File: config.mk
export PLATFORM = asap7
export DESIGN_NAME = stream_checksum_multi
export DESIGN_NICKNAME = d
export VERILOG_FILES = /design/src/rtl/stream_checksum_multi.sv
export SDC_FILE = /design/constraint.sdc
export NUM_CORES = 1
export LEC_CHECK = 0
export BUFFER_PORTS_ARGS = -buffer_cell BUFx2_ASAP7_75t_R
export CORE_MARGIN = 1
export CORE_UTILIZATION = 48
export CORNER = BC
export CTS_BUF_LIST = BUFx8_ASAP7_75t_R
export DETAILED_ROUTE_END_ITERATION = 8
export PLACE_DENSITY = 0.68
export SLEW_MARGIN = 15
export SYNTH_ARGS = -nofsm -noshare
export SYNTH_HDL_FRONTEND = slang
export SYNTH_SLANG_ARGS = --single-unit
File: constraint.sdc
# times in ps, capacitances in fF
create_clock -name clk -period 1680 [get_ports clk]
set_clock_uncertainty 20 [all_clocks]
set_input_delay 0 -clock clk [delete_from_list [all_inputs] [get_ports clk]]
set_output_delay 0 -clock clk [all_outputs]
set_load 0.5 [all_outputs]
File: src/rtl/stream_checksum_multi.sv
// RFC 1071 ones'-complement checksum over an Avalon-ST packet stream of any 16-bit-multiple width.
// Define STREAM_CHECKSUM_LENGTH_EN to add the per-packet byte count output checksum_length.
module stream_checksum_multi #(
  parameter int DATA_WIDTH  = 32,
  parameter int EMPTY_WIDTH = (DATA_WIDTH / 8 > 2) ? $clog2(DATA_WIDTH / 8) : 1
) (
  input  logic                   clk,
  input  logic                   reset,
  input  logic [DATA_WIDTH-1:0]  stream_in_data,
  input  logic                   stream_in_valid,
  output logic                   stream_in_ready,
  input  logic                   stream_in_startofpacket,
  input  logic                   stream_in_endofpacket,
  input  logic [EMPTY_WIDTH-1:0] stream_in_empty,
  output logic [15:0]            checksum_data,
  output logic                   checksum_valid,
  input  logic                   checksum_ready,
  output logic                   checksum_error,
`ifdef STREAM_CHECKSUM_LENGTH_EN
  output logic [15:0]            checksum_length,
`endif
  output logic [15:0]            framing_errors
);

  localparam int unsigned NBYTES = DATA_WIDTH / 8;
  localparam int unsigned NWORDS = DATA_WIDTH / 16;

  typedef enum logic {IDLE, IN_PKT} state_t;

  state_t                state, state_next;
  logic [15:0]           acc, acc_next, beat_sum, res_sum;
  logic                  res_load, res_err, accept;
  logic [1:0]            fe_inc;
  logic [16:0]           fe_sum;
  logic [DATA_WIDTH-1:0] masked;
  logic [31:0]           empty_ext;

  function automatic logic [15:0] ones_add(input logic [15:0] a, input logic [15:0] b);
    logic [16:0] s;
    s = {1'b0, a} + {1'b0, b};
    return s[15:0] + {15'd0, s[16]};
  endfunction

  assign stream_in_ready = !checksum_valid || checksum_ready;
  assign accept          = stream_in_valid && stream_in_ready;
  assign empty_ext       = 32'(stream_in_empty);
  assign fe_sum          = {1'b0, framing_errors} + 17'(fe_inc);

  always_comb begin
    masked = stream_in_data;
    if (stream_in_endofpacket) begin
      for (int unsigned i = 0; i < NBYTES; i++) begin
        if (i < empty_ext) masked[i*8 +: 8] = '0;
      end
    end
    beat_sum = '0;
    for (int unsigned i = 0; i < NWORDS; i++) begin
      beat_sum = ones_add(beat_sum, masked[i*16 +: 16]);
    end
  end

`ifdef STREAM_CHECKSUM_LENGTH_EN
  logic [15:0] len, len_next, res_len, beat_bytes;

  function automatic logic [15:0] sat_add(input logic [15:0] a, input logic [15:0] b);
    logic [16:0] s;
    s = {1'b0, a} + {1'b0, b};
    return s[16] ? '1 : s[15:0];
  endfunction

  always_comb begin
    beat_bytes = 16'(NBYTES);
    if (stream_in_endofpacket)
      beat_bytes = (empty_ext >= NBYTES) ? '0 : 16'(NBYTES - empty_ext);
  end
`endif

  always_comb begin
    state_next = state;
    acc_next   = acc;
    res_load   = 1'b0;
    res_sum    = acc;
    res_err    = 1'b0;
    fe_inc     = 2'd0;
`ifdef STREAM_CHECKSUM_LENGTH_EN
    len_next   = len;
    res_len    = len;
`endif
    if (accept) begin
      case (state)
        IDLE: begin
          if (stream_in_startofpacket) begin
            acc_next = beat_sum;
`ifdef STREAM_CHECKSUM_LENGTH_EN
            len_next = beat_bytes;
            res_len  = beat_bytes;
`endif
            res_sum = beat_sum;
            if (stream_in_endofpacket) res_load = 1'b1;
            else                       state_next = IN_PKT;
          end else begin
            fe_inc = 2'd1;
          end
        end
        IN_PKT: begin
          if (stream_in_startofpacket) begin
            // Truncated packet reports what it had; an SOP+EOP interrupter is dropped outright.
            res_load = 1'b1;
            res_err  = 1'b1;
            acc_next = beat_sum;
`ifdef STREAM_CHECKSUM_LENGTH_EN
            len_next = beat_bytes;
`endif
            if (stream_in_endofpacket) begin
              fe_inc     = 2'd2;
              state_next = IDLE;
            end else begin
              fe_inc = 2'd1;
            end
          end else begin
            acc_next = ones_add(acc, beat_sum);
            res_sum  = acc_next;
`ifdef STREAM_CHECKSUM_LENGTH_EN
            len_next = sat_add(len, beat_bytes);
            res_len  = len_next;
`endif
            if (stream_in_endofpacket) begin
              res_load   = 1'b1;
              state_next = IDLE;
            end
          end
        end
        default: state_next = IDLE;
      endcase
    end
  end

  always_ff @(posedge clk or posedge reset) begin
    if (reset) state <= IDLE;
    else       state <= state_next;
  end

  always_ff @(posedge clk or posedge reset) begin
    if (reset) begin
      acc            <= '0;
      checksum_data  <= '0;
      checksum_valid <= 1'b0;
      checksum_error <= 1'b0;
      framing_errors <= '0;
`ifdef STREAM_CHECKSUM_LENGTH_EN
      len             <= '0;
      checksum_length <= '0;
`endif
    end else begin
      acc            <= acc_next;
      framing_errors <= fe_sum[16] ? '1 : fe_sum[15:0];
`ifdef STREAM_CHECKSUM_LENGTH_EN
      len <= len_next;
`endif
      if (res_load) begin
        checksum_valid <= 1'b1;
        checksum_data  <= ~res_sum;
        checksum_error <= res_err;
`ifdef STREAM_CHECKSUM_LENGTH_EN
        checksum_length <= res_len;
`endif
      end else if (checksum_ready) begin
        checksum_valid <= 1'b0;
      end
    end
  end

endmodule

==> results of run 1 <==
## synthesized netlist by cell type, types with 6 or more instances
| library cell | instances | area share |
|---|---|---|
| AOI21x1 | 17 | 0.019 |
| OR2x2 | 18 | 0.015 |
| NAND3x1 | 15 | 0.023 |
| OA31x2 | 6 | 0.012 |
| AOI221x1 | 9 | 0.017 |
| MAJx2 | 18 | 0.022 |
| XNOR2x2 | 45 | 0.069 |
| AO221x1 | 15 | 0.021 |
| NOR2x1 | 24 | 0.020 |
| BUFx2 | 31 | 0.022 |
| NAND2x1 | 71 | 0.059 |
| AO21x1 | 57 | 0.047 |
| OR4x1 | 16 | 0.016 |
| AND4x1 | 19 | 0.018 |
| OA21x2 | 32 | 0.031 |
| AO31x2 | 8 | 0.018 |
| INVx1 | 94 | 0.039 |
| BUFx6f | 6 | 0.0083 |
| OAI22x1 | 9 | 0.012 |
| XOR2x2 | 10 | 0.015 |
| AND5x1 | 8 | 0.0089 |
| OA211x2 | 18 | 0.020 |
| AO22x1 | 6 | 0.0075 |
| OA22x2 | 6 | 0.0083 |
| AND3x1 | 32 | 0.027 |
| AOI211x1 | 8 | 0.013 |
| OAI21x1 | 28 | 0.031 |
| DFFASRHQNx1 | 51 | 0.18 |
| AND2x2 | 61 | 0.051 |
| AO32x1 | 14 | 0.016 |
| AO211x2 | 8 | 0.018 |
| AOI22x1 | 11 | 0.015 |
| OR3x1 | 41 | 0.034 |
## worst register-to-register path, delay by kind of cell (launching register included)
| kind | cells | stage delay (ps) |
|---|---|---|
| fa+ha+maj | 1 | 26 |
| buf+inv | 1 | 40 |
| flops | 1 | 77 |
| simple gates | 11 | 295 |
| compound gates | 1 | 20 |
## final cells by class
type	instances	share of cell area
tie cells	51	0.0194
clock buffers	5	0.00761
flip-flops and latches	51	0.168
inverters	94	0.0358
repair buffers	89	0.0566
multi-input cells	667	0.680
clock inverters	3	0.00482
well taps	108	0.0274
## worst max-delay path by stage
stage,from,to,slack [ps],cells past startpoint
global route,stream_in_endofpacket,acc[13]$_DFFE_PP0P_,987,24
finish,stream_in_endofpacket,acc[13]$_DFFE_PP0P_,1010,24
floorplan,stream_in_endofpacket,acc[13]$_DFFE_PP0P_,1078,26
CTS,stream_in_endofpacket,acc[13]$_DFFE_PP0P_,1015,24
detailed placement,stream_in_endofpacket,acc[13]$_DFFE_PP0P_,988,23
global placement,stream_in_endofpacket,acc[13]$_DFFE_PP0P_,995,23
## placed cells by master (no fill, tap or decap), types with 8 or more instances in the layout
cell,count
AO211x2,8
AO21x1,57
NOR2x1,24
AND4x1,19
XOR2x2,10
TIEHIx1,51
OAI21x1,28
DFFASRHQNx1,51
XNOR2x2,45
AND5x1,8
AND2x2,61
AOI221x1,9
AO221x1,15
NAND3x1,15
AO31x2,8
NAND2x1,71
OA211x2,18
AND3x1,32
OAI22x1,9
AOI22x1,11
BUFx2,88
AOI211x1,8
OA21x2,32
OR3x1,41
OR2x2,18
INVx1,94
MAJx2,18
AOI21x1,17
AO32x1,14
OR4x1,16
## sequential cells by signal, indices dropped and copies added (netlist names)
signal and count:
acc 16, checksum_data 16, checksum_error 1, checksum_valid 1, framing_errors 16, state 1
## per-layer routing
layer  routed length, um  part of all wire  global-route usage  up-vias
M1                     -                 -                   -     3234
M2                   952              0.43               0.238     4525
M3                  1050              0.48               0.179      380
M4                   160             0.073              0.0164       30
M5                    32             0.015              0.0141        0
M6                     0                 0                   0        0
M7                     0                 0                   0        -
## cells by family after synthesis
kind of cell,Yosys count
other,1
buffers and inverters,134
AND/OR/NAND/NOR,318
adder cells (fa/ha/maj),22
AO/OA/AOI/OAI,266
flip-flops,51
XOR/XNOR,61
## power by group through the flow
| stage | registers [uW] | logic, uW | clock network [uW] |
|---|---|---|---|
| floorplan | 91.2 | 272 | 0 |
| global placement | 101 | 299 | 0 |
| detailed placement | 101 | 301 | 0 |
| CTS | 100 | 302 | 33.7 |
| global route | 102 | 316 | 35.0 |
| finish | 101 | 302 | 33.6 |
## what timing repair did
action | 4_1_cts | 5_1_grt
setup buffers | 0 | 0
hold endpoints to repair | 59 | 0
hold buffers | 14 | 0
## metrics by stage
stage           util  setup slack [ps]  instances
3_3_place_gp   0.523               995       1046
2_1_floorplan      -              1078        903
6_report       0.535              1010       1068
3_5_place_dp   0.523               988       1046
4_1_cts        0.535              1015       1068
5_1_grt        0.535               987       1068
==> results.rst, run 1 <==
.. list-table::
   :header-rows: 1

   * - Metric
     - Value
   * - Maximum number of pins on one net before global-route repair
     - 52
   * - Result of the run
     - finished clean
   * - Sequential share of the synthesized area
     - 0.184
   * - Arrival time at the worst endpoint
     - slightly below 700 ps
   * - Synthesized instance count
     - 853
   * - Wire length of the first global-routing pass
     - 3.49 mm
   * - Remaining max-slew budget at the tightest pin
     - 0.564
   * - Detailed Route Iter0 Violations
     - roughly 200
   * - Final total negative setup slack
     - 0 ps
   * - RSZ-0062 raised after global routing
     - false
   * - Crit-path leading delay family
     - compound AO/OA/AOI/OAI gates
   * - Endpoint of the worst register-to-register path
     - framing_errors[6]$_DFF_PP0_
   * - Number of clock buffers inserted by TritonCTS
     - 5
   * - CTS clk-pin slew, worst paths
     - between 15 and 20 ps
   * - Synth Area per Inst
     - ~0.12 um^2
   * - Worst vdd ir
     - about 1.3 mV
   * - Fraction of registers with async set/reset
     - 1.00
   * - Portion of the clock cycle consumed by the worst path in the final layout
     - 0.399
   * - Startpoint of the most critical register-to-register path
     - state$_DFFE_PP0P_
   * - Power per standard cell area
     - approximately 3800 nW/um^2
   * - Fraction of the mapped netlist area in adder cells
     - 0.0303
   * - Number of sinks driven by the clock tree
     - roughly 50
   * - Area of the core
     - 215 um^2
   * - Largest family of logic cells by synthesized area
     - compound AO/OA/AOI/OAI gates
   * - Switching share of total power
     - 0.454
   * - Die Area
     - around 280 um^2
   * - Max-capacitance violation count
     - 0
   * - Count of cells resized by post-cts repair
     - 0
   * - Slack of the worst reg-to-reg path
     - ~1200 ps
   * - Initial Utilization
     - 0.489
   * - Synthesized flop and latch total
     - around 50
   * - Standby leakage power
     - 0.0665 uW
   * - Cell area after synthesis
     - approximately 110 um^2
   * - Vias
     - 8169
   * - Number of cells on the worst reg-to-reg path
     - 14
   * - Kind of start point of the critical path
     - primary input
   * - Synth-to-Final Area Change
     - 9.37%
   * - Instance area after placement
     - ~110 um^2
   * - Worst-Skew Late Latency
     - about 40 ps
   * - Horiz. Die Dim
     - between 15 and 20 um
   * - Reported net switching power
     - roughly 200 uW
   * - Number of filler instances in the final layout
     - about 1.2k
   * - Final hold slack
     - around 3.0 ps
   * - Number of hold-slack violations in the final timing report
     - 0
   * - Peak Freq
     - about 1500 MHz
   * - Layout Cell Area excl Fill
     - around 110 um^2
   * - CTS Root Cell
     - BUFx8
   * - Cell-internal power
     - around 240 uW
   * - Wire length after detailed routing
     - roughly 2.2 mm
   * - Endpoint required time on the critical path
     - approximately 1700 ps
   * - Std cell rows
     - 54
   * - Total power consumption of the routed design
     - ~440 uW
   * - Number of endpoints failing setup at the final stage
     - 0
   * - CP bufs+invs
     - 3
   * - Leftover overflow at the end of global routing
     - 0
   * - TritonCTS clock tree
     - built
   * - Vias in the first global route
     - between 7k and 8k
   * - Class of the most critical setup path
     - primary input to flip-flop
   * - Post-DP HPWL
     - between 1.5 and 2 mm
   * - Crit-path slowest cell
     - OAI21x1
   * - Top-Level Pins
     - between 70 and 80
   * - Worst hold-check path type
     - primary input to async pin
   * - Endpoint class of the critical path
     - flip-flop
   * - Number of levels the H-tree was split into
     - 2
   * - Count of yosys warnings during synthesis
     - 1
   * - Sequential cell area
     - roughly 19 um^2
   * - Synthesized-area fraction occupied by and/or/nand/nor cells
     - 0.292
   * - Number of detailed-route iterations in the first pass
     - 4
   * - Min cycle time layout
     - 670 ps
   * - Maximum cell stage delay along the critical path
     - approximately 65 ps
   * - Routed via count divided by cell count
     - between 7 and 8
   * - Max-slew violation count
     - 0
   * - Pin slew with the least headroom to its limit
     - approximately 140 ps
   * - Clock group share of total power
     - 0.077
   * - Final net count
     - roughly 1k
   * - Port Buffers
     - 74
   * - Total area of multi-input combinational cells
     - slightly below 80 um^2
   * - Number of unique standard cell types used by synthesis
     - between 50 and 60
   * - Wire per inst
     - about 2 um
   * - Die H
     - between 15 and 20 um
   * - GRT Resource Usage Total
     - 0.0921
   * - Sequential Power Share
     - 0.231
   * - Number of remaining DRC errors
     - 0
   * - Number of buffers on the longest clock path
     - 2
   * - Count of antenna-violating nets left after detailed routing
     - 0
   * - Fraction of layout cells with a size suffix above 1
     - 0.364
   * - Relative contribution of combinational cells to total power
     - 0.693
   * - Final Wtd Congestion
     - roughly 0.58
   * - Critical path peak fanout
     - 24
   * - Main flop type after synthesis
     - DFFASRHQNx1
   * - Antenna cells
     - 0
   * - Crit path cell chain
     - BUFx2 -> BUFx2 -> OAI21x1 -> AND2x2 -> FAx1 -> AO211x2 -> AOI221x1 -> AO33x2 -> AO21x1 -> XNOR2x2 -> NOR2x1 -> FAx1 -> INVx1 -> FAx1 -> AO31x2 -> AO22x2 -> AO21x1 -> AND5x1 -> AND5x1 -> OA21x2 -> AND3x1 -> AO31x2 -> AO31x2 -> OA21x2
   * - Share of the synthesized netlist area taken by xor and xnor gates
     - 0.0939
   * - Compound-Gate Fraction of Synth Area
     - 0.328
Power figures use the tool's default switching activity.
==> run 2, diff against run 1 <==
Settings changed: ABC_AREA set to 1, PLACE_DENSITY 0.68 to 0.71.
Clock period 1680 ps to 590 ps, I/O delays scaled along.
==> results.rst, run 2 <==
.. list-table::
   :header-rows: 1

   * - Metric
     - Value
   * - Number of detailed-route iterations in the first pass
     - 4
   * - Number of endpoints failing setup at the final stage
     - 0
   * - TritonCTS clock tree
     - built
   * - Endpoint required time on the critical path
     - between 500 and 600 ps
   * - Commonest non-fill, non-tap cell in the layout
     - INVx1
   * - RSZ-0062 raised after global routing
     - false
   * - Result of the run
     - finished clean
   * - Layout Cell Area excl Fill
     - about 120 um^2
   * - Vias
     - ~8.5k
   * - Routed via count divided by cell count
     - approximately 7
   * - Number of remaining DRC errors
     - 0
   * - Count of antenna-violating nets left after detailed routing
     - 0
   * - Number of filler instances in the final layout
     - roughly 1.3k
   * - Class of the most critical setup path
     - primary input to flip-flop
   * - Standby leakage power
     - ~0.068 uW
   * - Kind of start point of the critical path
     - primary input
   * - Count of yosys warnings during synthesis
     - 1
   * - Worst hold-check path type
     - primary input to flip-flop
   * - Power per standard cell area
     - between 10000 and 15000 nW/um^2
   * - Antenna cells
     - 0
   * - Relative contribution of combinational cells to total power
     - 0.744
   * - Portion of the clock cycle consumed by the worst path in the final layout
     - 0.950
   * - Top-Level Pins
     - 75
   * - Leftover overflow at the end of global routing
     - 0
   * - Fraction of synthesized cell area taken by the top area cell type
     - 0.176
   * - Reported net switching power
     - ~660 uW
   * - CTS Root Cell
     - BUFx8
   * - Std cell rows
     - 55
   * - Post-DP HPWL
     - 1.96 mm
   * - Synth Area per Inst
     - roughly 0.11 um^2
   * - Initial Utilization
     - 0.490
   * - Die H
     - ~17 um
   * - Instance area after placement
     - 120 um^2
   * - Die Area
     - 293 um^2
   * - Clock group share of total power
     - 0.075
   * - Area of the core
     - 224 um^2
   * - Main flop type after synthesis
     - DFFASRHQNx1
   * - Library cell occupying the most area in the post-synthesis netlist
     - DFFASRHQNx1
   * - Number of clock buffers inserted by TritonCTS
     - 5
   * - Number of unique standard cell types used by synthesis
     - 36
   * - Peak Freq
     - roughly 1800 MHz
   * - Cell area after synthesis
     - approximately 110 um^2
   * - Number of levels the H-tree was split into
     - 2
   * - Number of sinks driven by the clock tree
     - 51
   * - Fraction of registers with async set/reset
     - 1.00
   * - Max-slew violation count
     - 0
   * - Detailed Route Iter0 Violations
     - about 140
   * - Sequential share of the synthesized area
     - 0.176
   * - Endpoint class of the critical path
     - flip-flop
   * - CTS clk-pin slew, worst paths
     - roughly 16 ps
   * - Maximum number of pins on one net before global-route repair
     - 52
   * - Worst-Skew Late Latency
     - 40 ps
   * - Final Wtd Congestion
     - between 0.6 and 0.7
   * - Pin slew with the least headroom to its limit
     - ~220 ps
   * - Final net count
     - ~1.2k
   * - Crit-path slowest cell
     - AND3x1
   * - Cell Count, Final, Fillers Out
     - around 1.2k
   * - Post-synth top cells
     - 160 x INVx1, 144 x NAND2x1, 100 x OAI21x1
   * - Cell with the most instances after synthesis
     - INVx1
   * - Number of buffers on the longest clock path
     - 2
   * - Cell-internal power
     - between 500 and 600 uW
   * - Ranking of synthesized cells by area
     - DFFASRHQNx1 18%, NAND2x1 11%, OAI21x1 11%
   * - Min cycle time layout
     - about 560 ps
   * - GRT Resource Usage Total
     - 0.0966
   * - Max-capacitance violation count
     - 0
   * - Wire length of the first global-routing pass
     - roughly 3.8 mm
   * - Number of cells after detailed placement
     - 1189
   * - Wire length after detailed routing
     - between 2 and 2.5 mm
   * - Switching share of total power
     - 0.532
   * - Registers with the most flip-flops
     - acc x16, checksum_data x16, framing_errors x16
   * - Fraction of layout cells with a size suffix above 1
     - 0.212
   * - Synthesized instance count
     - between 900 and 1k
   * - Arrival time at the worst endpoint
     - between 500 and 600 ps
   * - Critical path peak fanout
     - 5
   * - Number of hold-slack violations in the final timing report
     - 0
   * - Synth-to-Final Area Change
     - 12.2%
   * - Remaining max-slew budget at the tightest pin
     - 0.306
   * - Vias in the first global route
     - about 7.8k
   * - Synthesized flop and latch total
     - ~50
   * - Setup repair bufs after CTS
     - 0
   * - Worst vdd ir
     - between 3 and 4 mV
   * - Sequential Power Share
     - 0.181
   * - Maximum cell stage delay along the critical path
     - approximately 34 ps
   * - Total power consumption of the routed design
     - around 1200 uW
   * - Horiz. Die Dim
     - approximately 17 um
   * - Leading cell types in the layout, fill and taps excluded
     - 160 x INVx1, 145 x NAND2x1, 100 x OAI21x1
   * - Port Buffers
     - 74
   * - Wire per inst
     - 1.95 um
-- run 2: changes by cell type after synthesis, sizes merged, moves of 36 or more --
cell / previous run / this run
XNOR2: 50 / 8
NOR2: 24 / 105
OAI21: 28 / 100
XOR2: 11 / 47
OR3: 43 / 1
AND2: 62 / 20
AOI21: 17 / 89
INV: 94 / 163
NAND2: 71 / 157
-- run 2: critical path, delay by kind of cell --
family,cells,cell delay (ps)
buf+inv,8,127
xor+xnor,2,57
compound gates,8,97
simple gates,12,192
fa+ha+maj,3,86
-- run 2: final cells by class --
| type | instances | area (um^2) | area share |
|---|---|---|---|
| Tap cell | 110 | 3.21 | 0.0261 |
| Clock buffer | 5 | 0.875 | 0.00711 |
| Multi-Input combinational cell | 729 | 81.9 | 0.666 |
| Sequential cell | 51 | 19.3 | 0.157 |
| Inverter | 163 | 7.17 | 0.0583 |
| Clock inverter | 3 | 0.481 | 0.00391 |
| Tie cell | 51 | 2.23 | 0.0181 |
| Timing Repair Buffer | 105 | 7.83 | 0.0636 |
-- run 2: worst paths after layout --
path                                                   start                             to  slack, ps  cells after the start
worst max-delay path                   stream_in_endofpacket             acc[9]$_DFFE_PP0P_         29                     33
worst min register to register  checksum_data[3]$_DFFE_PP0P_   checksum_data[3]$_DFFE_PP0P_         20                      1
max in group asynchronous                              reset  checksum_data[10]$_DFFE_PP0P_        513                      6
min in group asynchronous                              reset   framing_errors[15]$_DFF_PP0_          8                      6
worst max register to register             state$_DFFE_PP0P_    framing_errors[1]$_DFF_PP0_        104                     17
worst min-delay path                          checksum_ready     checksum_valid$_DFFE_PP0P_          2                      6
-- run 2: logic make-up (layout without fill, tap and decap cells) --
kind of cell	Yosys count	count (layout)	synth area share
simple gates	387	388	0.367
compound gates	281	281	0.290
buf+inv	180	276	0.0775
xor+xnor	55	55	0.0804
flops	51	51	0.176
fa+ha+maj	5	5	0.00864
other cells	1	51	0.000399
-- run 2: through the flow --
stage	hold WS (ps)	utilization	setup TNS [ps]	worst slack, ps
CTS	0.248	0.549	0	28.4
finish	1.77	0.550	0	29.3
detailed placement	5.24	0.537	-1.57	-1.57
floorplan	-12.9	-	0	9.94
global route	1.52	0.550	0	3.39
global placement	4.89	0.537	0	3.32
-- run 2: what timing repair did --
item / in CTS / in global routing
endpoints found under the setup margin: 0 / 1
endpoints found under the hold margin: 74 / 0
hold buffers: 19 / 0
resized for setup: 0 / 0
-- run 2: power by group through the flow --
stage | Clock (uW) | Combinational [uW] | Sequential (uW)
3_5_place_dp | 0 | 910 | 226
6_report | 92.3 | 918 | 224
2_1_floorplan | 0 | 790 | 219
4_1_cts | 93.4 | 917 | 224
3_3_place_gp | 0 | 905 | 226
5_1_grt | 96.9 | 960 | 226
-- run 2: layer usage --
metal | GRT usage | routed length [um] | vias to the layer above
M7 | 0 | 0 | -
M6 | 0 | 0 | 0
M5 | 0.0126 | 40 | 0
M4 | 0.0193 | 210 | 57
M3 | 0.203 | 1200 | 451
M2 | 0.231 | 916 | 4668
M1 | - | - | 3358
==> run 3, diff against run 2 <==
Settings changed: PLACE_DENSITY 0.71 to 0.68.
Clock period 590 ps to 560 ps, I/O delays scaled along.
==> results.rst, run 3 (synthesized netlist as in run 2, its figures left out) <==
.. list-table::
   :header-rows: 1

   * - Metric
     - Value
   * - Worst setup startpoint
     - stream_in_endofpacket
   * - Setup repair bufs after CTS
     - 0
   * - Uppermost signal routing layer after detailed routing
     - M5
   * - Number of cells after detailed placement
     - 1202
   * - Leading cell types in the layout, fill and taps excluded
     - 160 x INVx1, 143 x NAND2x1, 100 x OAI21x1
   * - Number of sinks driven by the clock tree
     - 51
   * - Top-Level Pins
     - 75
   * - Worst-case setup slack after placement
     - -0.0857 ps
   * - Crit path to
     - acc[10]$_DFFE_PP0P_
   * - Number of remaining DRC errors
     - 0
   * - CTS clk-pin slew, worst paths
     - around 19 ps
   * - Detailed Route Iter0 Violations
     - 133
   * - Final Wtd Congestion
     - 0.607
   * - Area of the core
     - ~220 um^2
   * - Routed via count divided by cell count
     - 6.99
   * - Min cycle time layout
     - between 500 and 600 ps
   * - Startpoint of the most critical register-to-register path
     - checksum_valid$_DFFE_PP0P_
   * - Post-DP HPWL
     - between 1.5 and 2 mm
   * - Port Buffers
     - 74
   * - Final hold slack
     - ~0.74 ps
   * - Maximum number of pins on one net before global-route repair
     - 52
   * - Number of clock buffers inserted by TritonCTS
     - 5
   * - Portion of the clock cycle consumed by the worst path in the final layout
     - 0.958
   * - Endpoint class of the critical path
     - flip-flop
   * - Initial Utilization
     - 0.490
   * - Fraction of layout cells with a size suffix above 1
     - 0.223
   * - Critical path peak fanout
     - 4
   * - Pin slew with the least headroom to its limit
     - roughly 220 ps
   * - Die Area
     - 293 um^2
   * - Slack of the critical path
     - roughly 24 ps
   * - Std cell rows
     - 55
   * - Leftover overflow at the end of global routing
     - 0
   * - TritonCTS clock tree
     - built
   * - Final net count
     - 1161
   * - CP bufs+invs
     - 7
   * - Wire per inst
     - a little under 2 um
   * - Antenna cells
     - 0
   * - CTS Root Cell
     - BUFx8
   * - Worst vdd ir
     - 3.84 mV
   * - Registers with the most flip-flops
     - acc x16, checksum_data x16, framing_errors x16
   * - Remaining max-slew budget at the tightest pin
     - 0.300
   * - Maximum cell stage delay along the critical path
     - 33 ps
   * - Kind of start point of the critical path
     - primary input
   * - Total routed wire length on the M2 layer
     - about 980 um
   * - Total area of multi-input combinational cells
     - between 80 and 90 um^2
   * - Peak Freq
     - 1860 MHz
   * - Endpoint of the worst register-to-register path
     - framing_errors[1]$_DFF_PP0_
   * - Number of levels the H-tree was split into
     - 2
   * - Crit-path slowest cell
     - XOR2x2
   * - Length of routed M3 wiring
     - about 1.2 mm
   * - Count of antenna-violating nets left after detailed routing
     - 0
   * - Vias in the first global route
     - a little under 8k
   * - Max-slew violation count
     - 0
   * - Class of the most critical setup path
     - primary input to flip-flop
   * - Number of endpoints failing setup at the final stage
     - 0
   * - Standby leakage power
     - 0.0693 uW
   * - Wire length after detailed routing
     - 2.43 mm
   * - Slack of the worst reg-to-reg path
     - slightly above 100 ps
   * - Wire length of the first global-routing pass
     - 3.93 mm
   * - Number of detailed-route iterations in the first pass
     - 4
   * - Die H
     - 17.1 um
   * - Number of buffers on the longest clock path
     - 2
   * - Crit-path leading delay family
     - simple AND/OR/NAND/NOR gates
   * - Arrival time at the worst endpoint
     - 541 ps
   * - Number of cells on the worst reg-to-reg path
     - 16
   * - Sequential cell area
     - about 19 um^2
   * - Most prevalent standard cell on the critical path
     - AOI21x1
   * - Worst hold-check path type
     - primary input to flip-flop
   * - Worst-Skew Late Latency
     - around 40 ps
   * - Vias
     - between 8k and 9k
   * - DR WL M4
     - between 150 and 200 um
   * - Power per standard cell area
     - around 11000 nW/um^2
   * - Number of hold-slack violations in the final timing report
     - 0
   * - Commonest non-fill, non-tap cell in the layout
     - INVx1
   * - Total number of cells along the worst setup path
     - 31
   * - Count of cells resized by post-cts repair
     - 0
   * - Max-capacitance violation count
     - 0
   * - Result of the run
     - finished clean
   * - Cell Count, Final, Fillers Out
     - approximately 1.2k
   * - Horiz. Die Dim
     - approximately 17 um
   * - RSZ-0062 raised after global routing
     - false
   * - GRT Resource Usage Total
     - 0.101
   * - Endpoint required time on the critical path
     - around 560 ps
   * - Number of filler instances in the final layout
     - 1314
   * - Synth-to-Final Area Change
     - 13.0%
## run 3: cell type report
class                           count  share of cell area
Multi-Input combinational cell    728               0.661
Sequential cell                    51               0.156
Timing Repair Buffer              117              0.0722
Inverter                          163              0.0580
Tap cell                          110              0.0259
Tie cell                           51              0.0180
Clock buffer                        5             0.00706
Clock inverter                      3             0.00188
## run 3: where the power goes
part / internal (uW) / leakage, uW / switching (uW)
Clock: 43.7 / 0.000924 / 51.2
Sequential: 194 / 0.00590 / 39.2
Combinational: 379 / 0.0625 / 602
## run 3: metrics by stage
step | utilization | total power [uW] | instance area (um^2) | setup TNS [ps]
2_1_floorplan | - | 1060 | 112 | -1.35
3_3_place_gp | 0.543 | 1200 | 122 | 0
3_5_place_dp | 0.543 | 1210 | 122 | -0.0857
4_1_cts | 0.554 | 1310 | 124 | 0
5_1_grt | 0.554 | 1360 | 124 | 0
6_report | 0.554 | 1310 | 124 | 0
## run 3: what timing repair did
item	4_1_cts	5_1_grt
hold endpoints to repair	71	3
endpoints found under the setup margin	0	0
hold buffers	17	1
## run 3: per-layer routing
metal  track usage  vias up
M1               -     3381
M2           0.247     4726
M3           0.206      416
M4          0.0185       59
M5          0.0185        0
M6               0        0
M7               0        -
## run 3: worst min-delay path by stage
stage	slack (ps)	to	cells past startpoint	startpoint
after floorplan	-13	acc[3]$_DFFE_PP0P_	2	stream_in_valid
after global placement	6	acc[6]$_DFFE_PP0P_	3	stream_in_valid
after detailed placement	6	acc[6]$_DFFE_PP0P_	3	stream_in_valid
after CTS	0.08	checksum_valid$_DFFE_PP0P_	6	checksum_ready
after global routing	0.2	checksum_valid$_DFFE_PP0P_	6	checksum_ready
final	0.7	framing_errors[0]$_DFF_PP0_	6	stream_in_valid
## run 3: worst min-delay path: cells and delay by family
family | cells | cell delay [ps]
and+or+nand+nor | 2 | 23
buffers and inverters | 2 | 24
AOI/OAI and AO/OA | 2 | 26
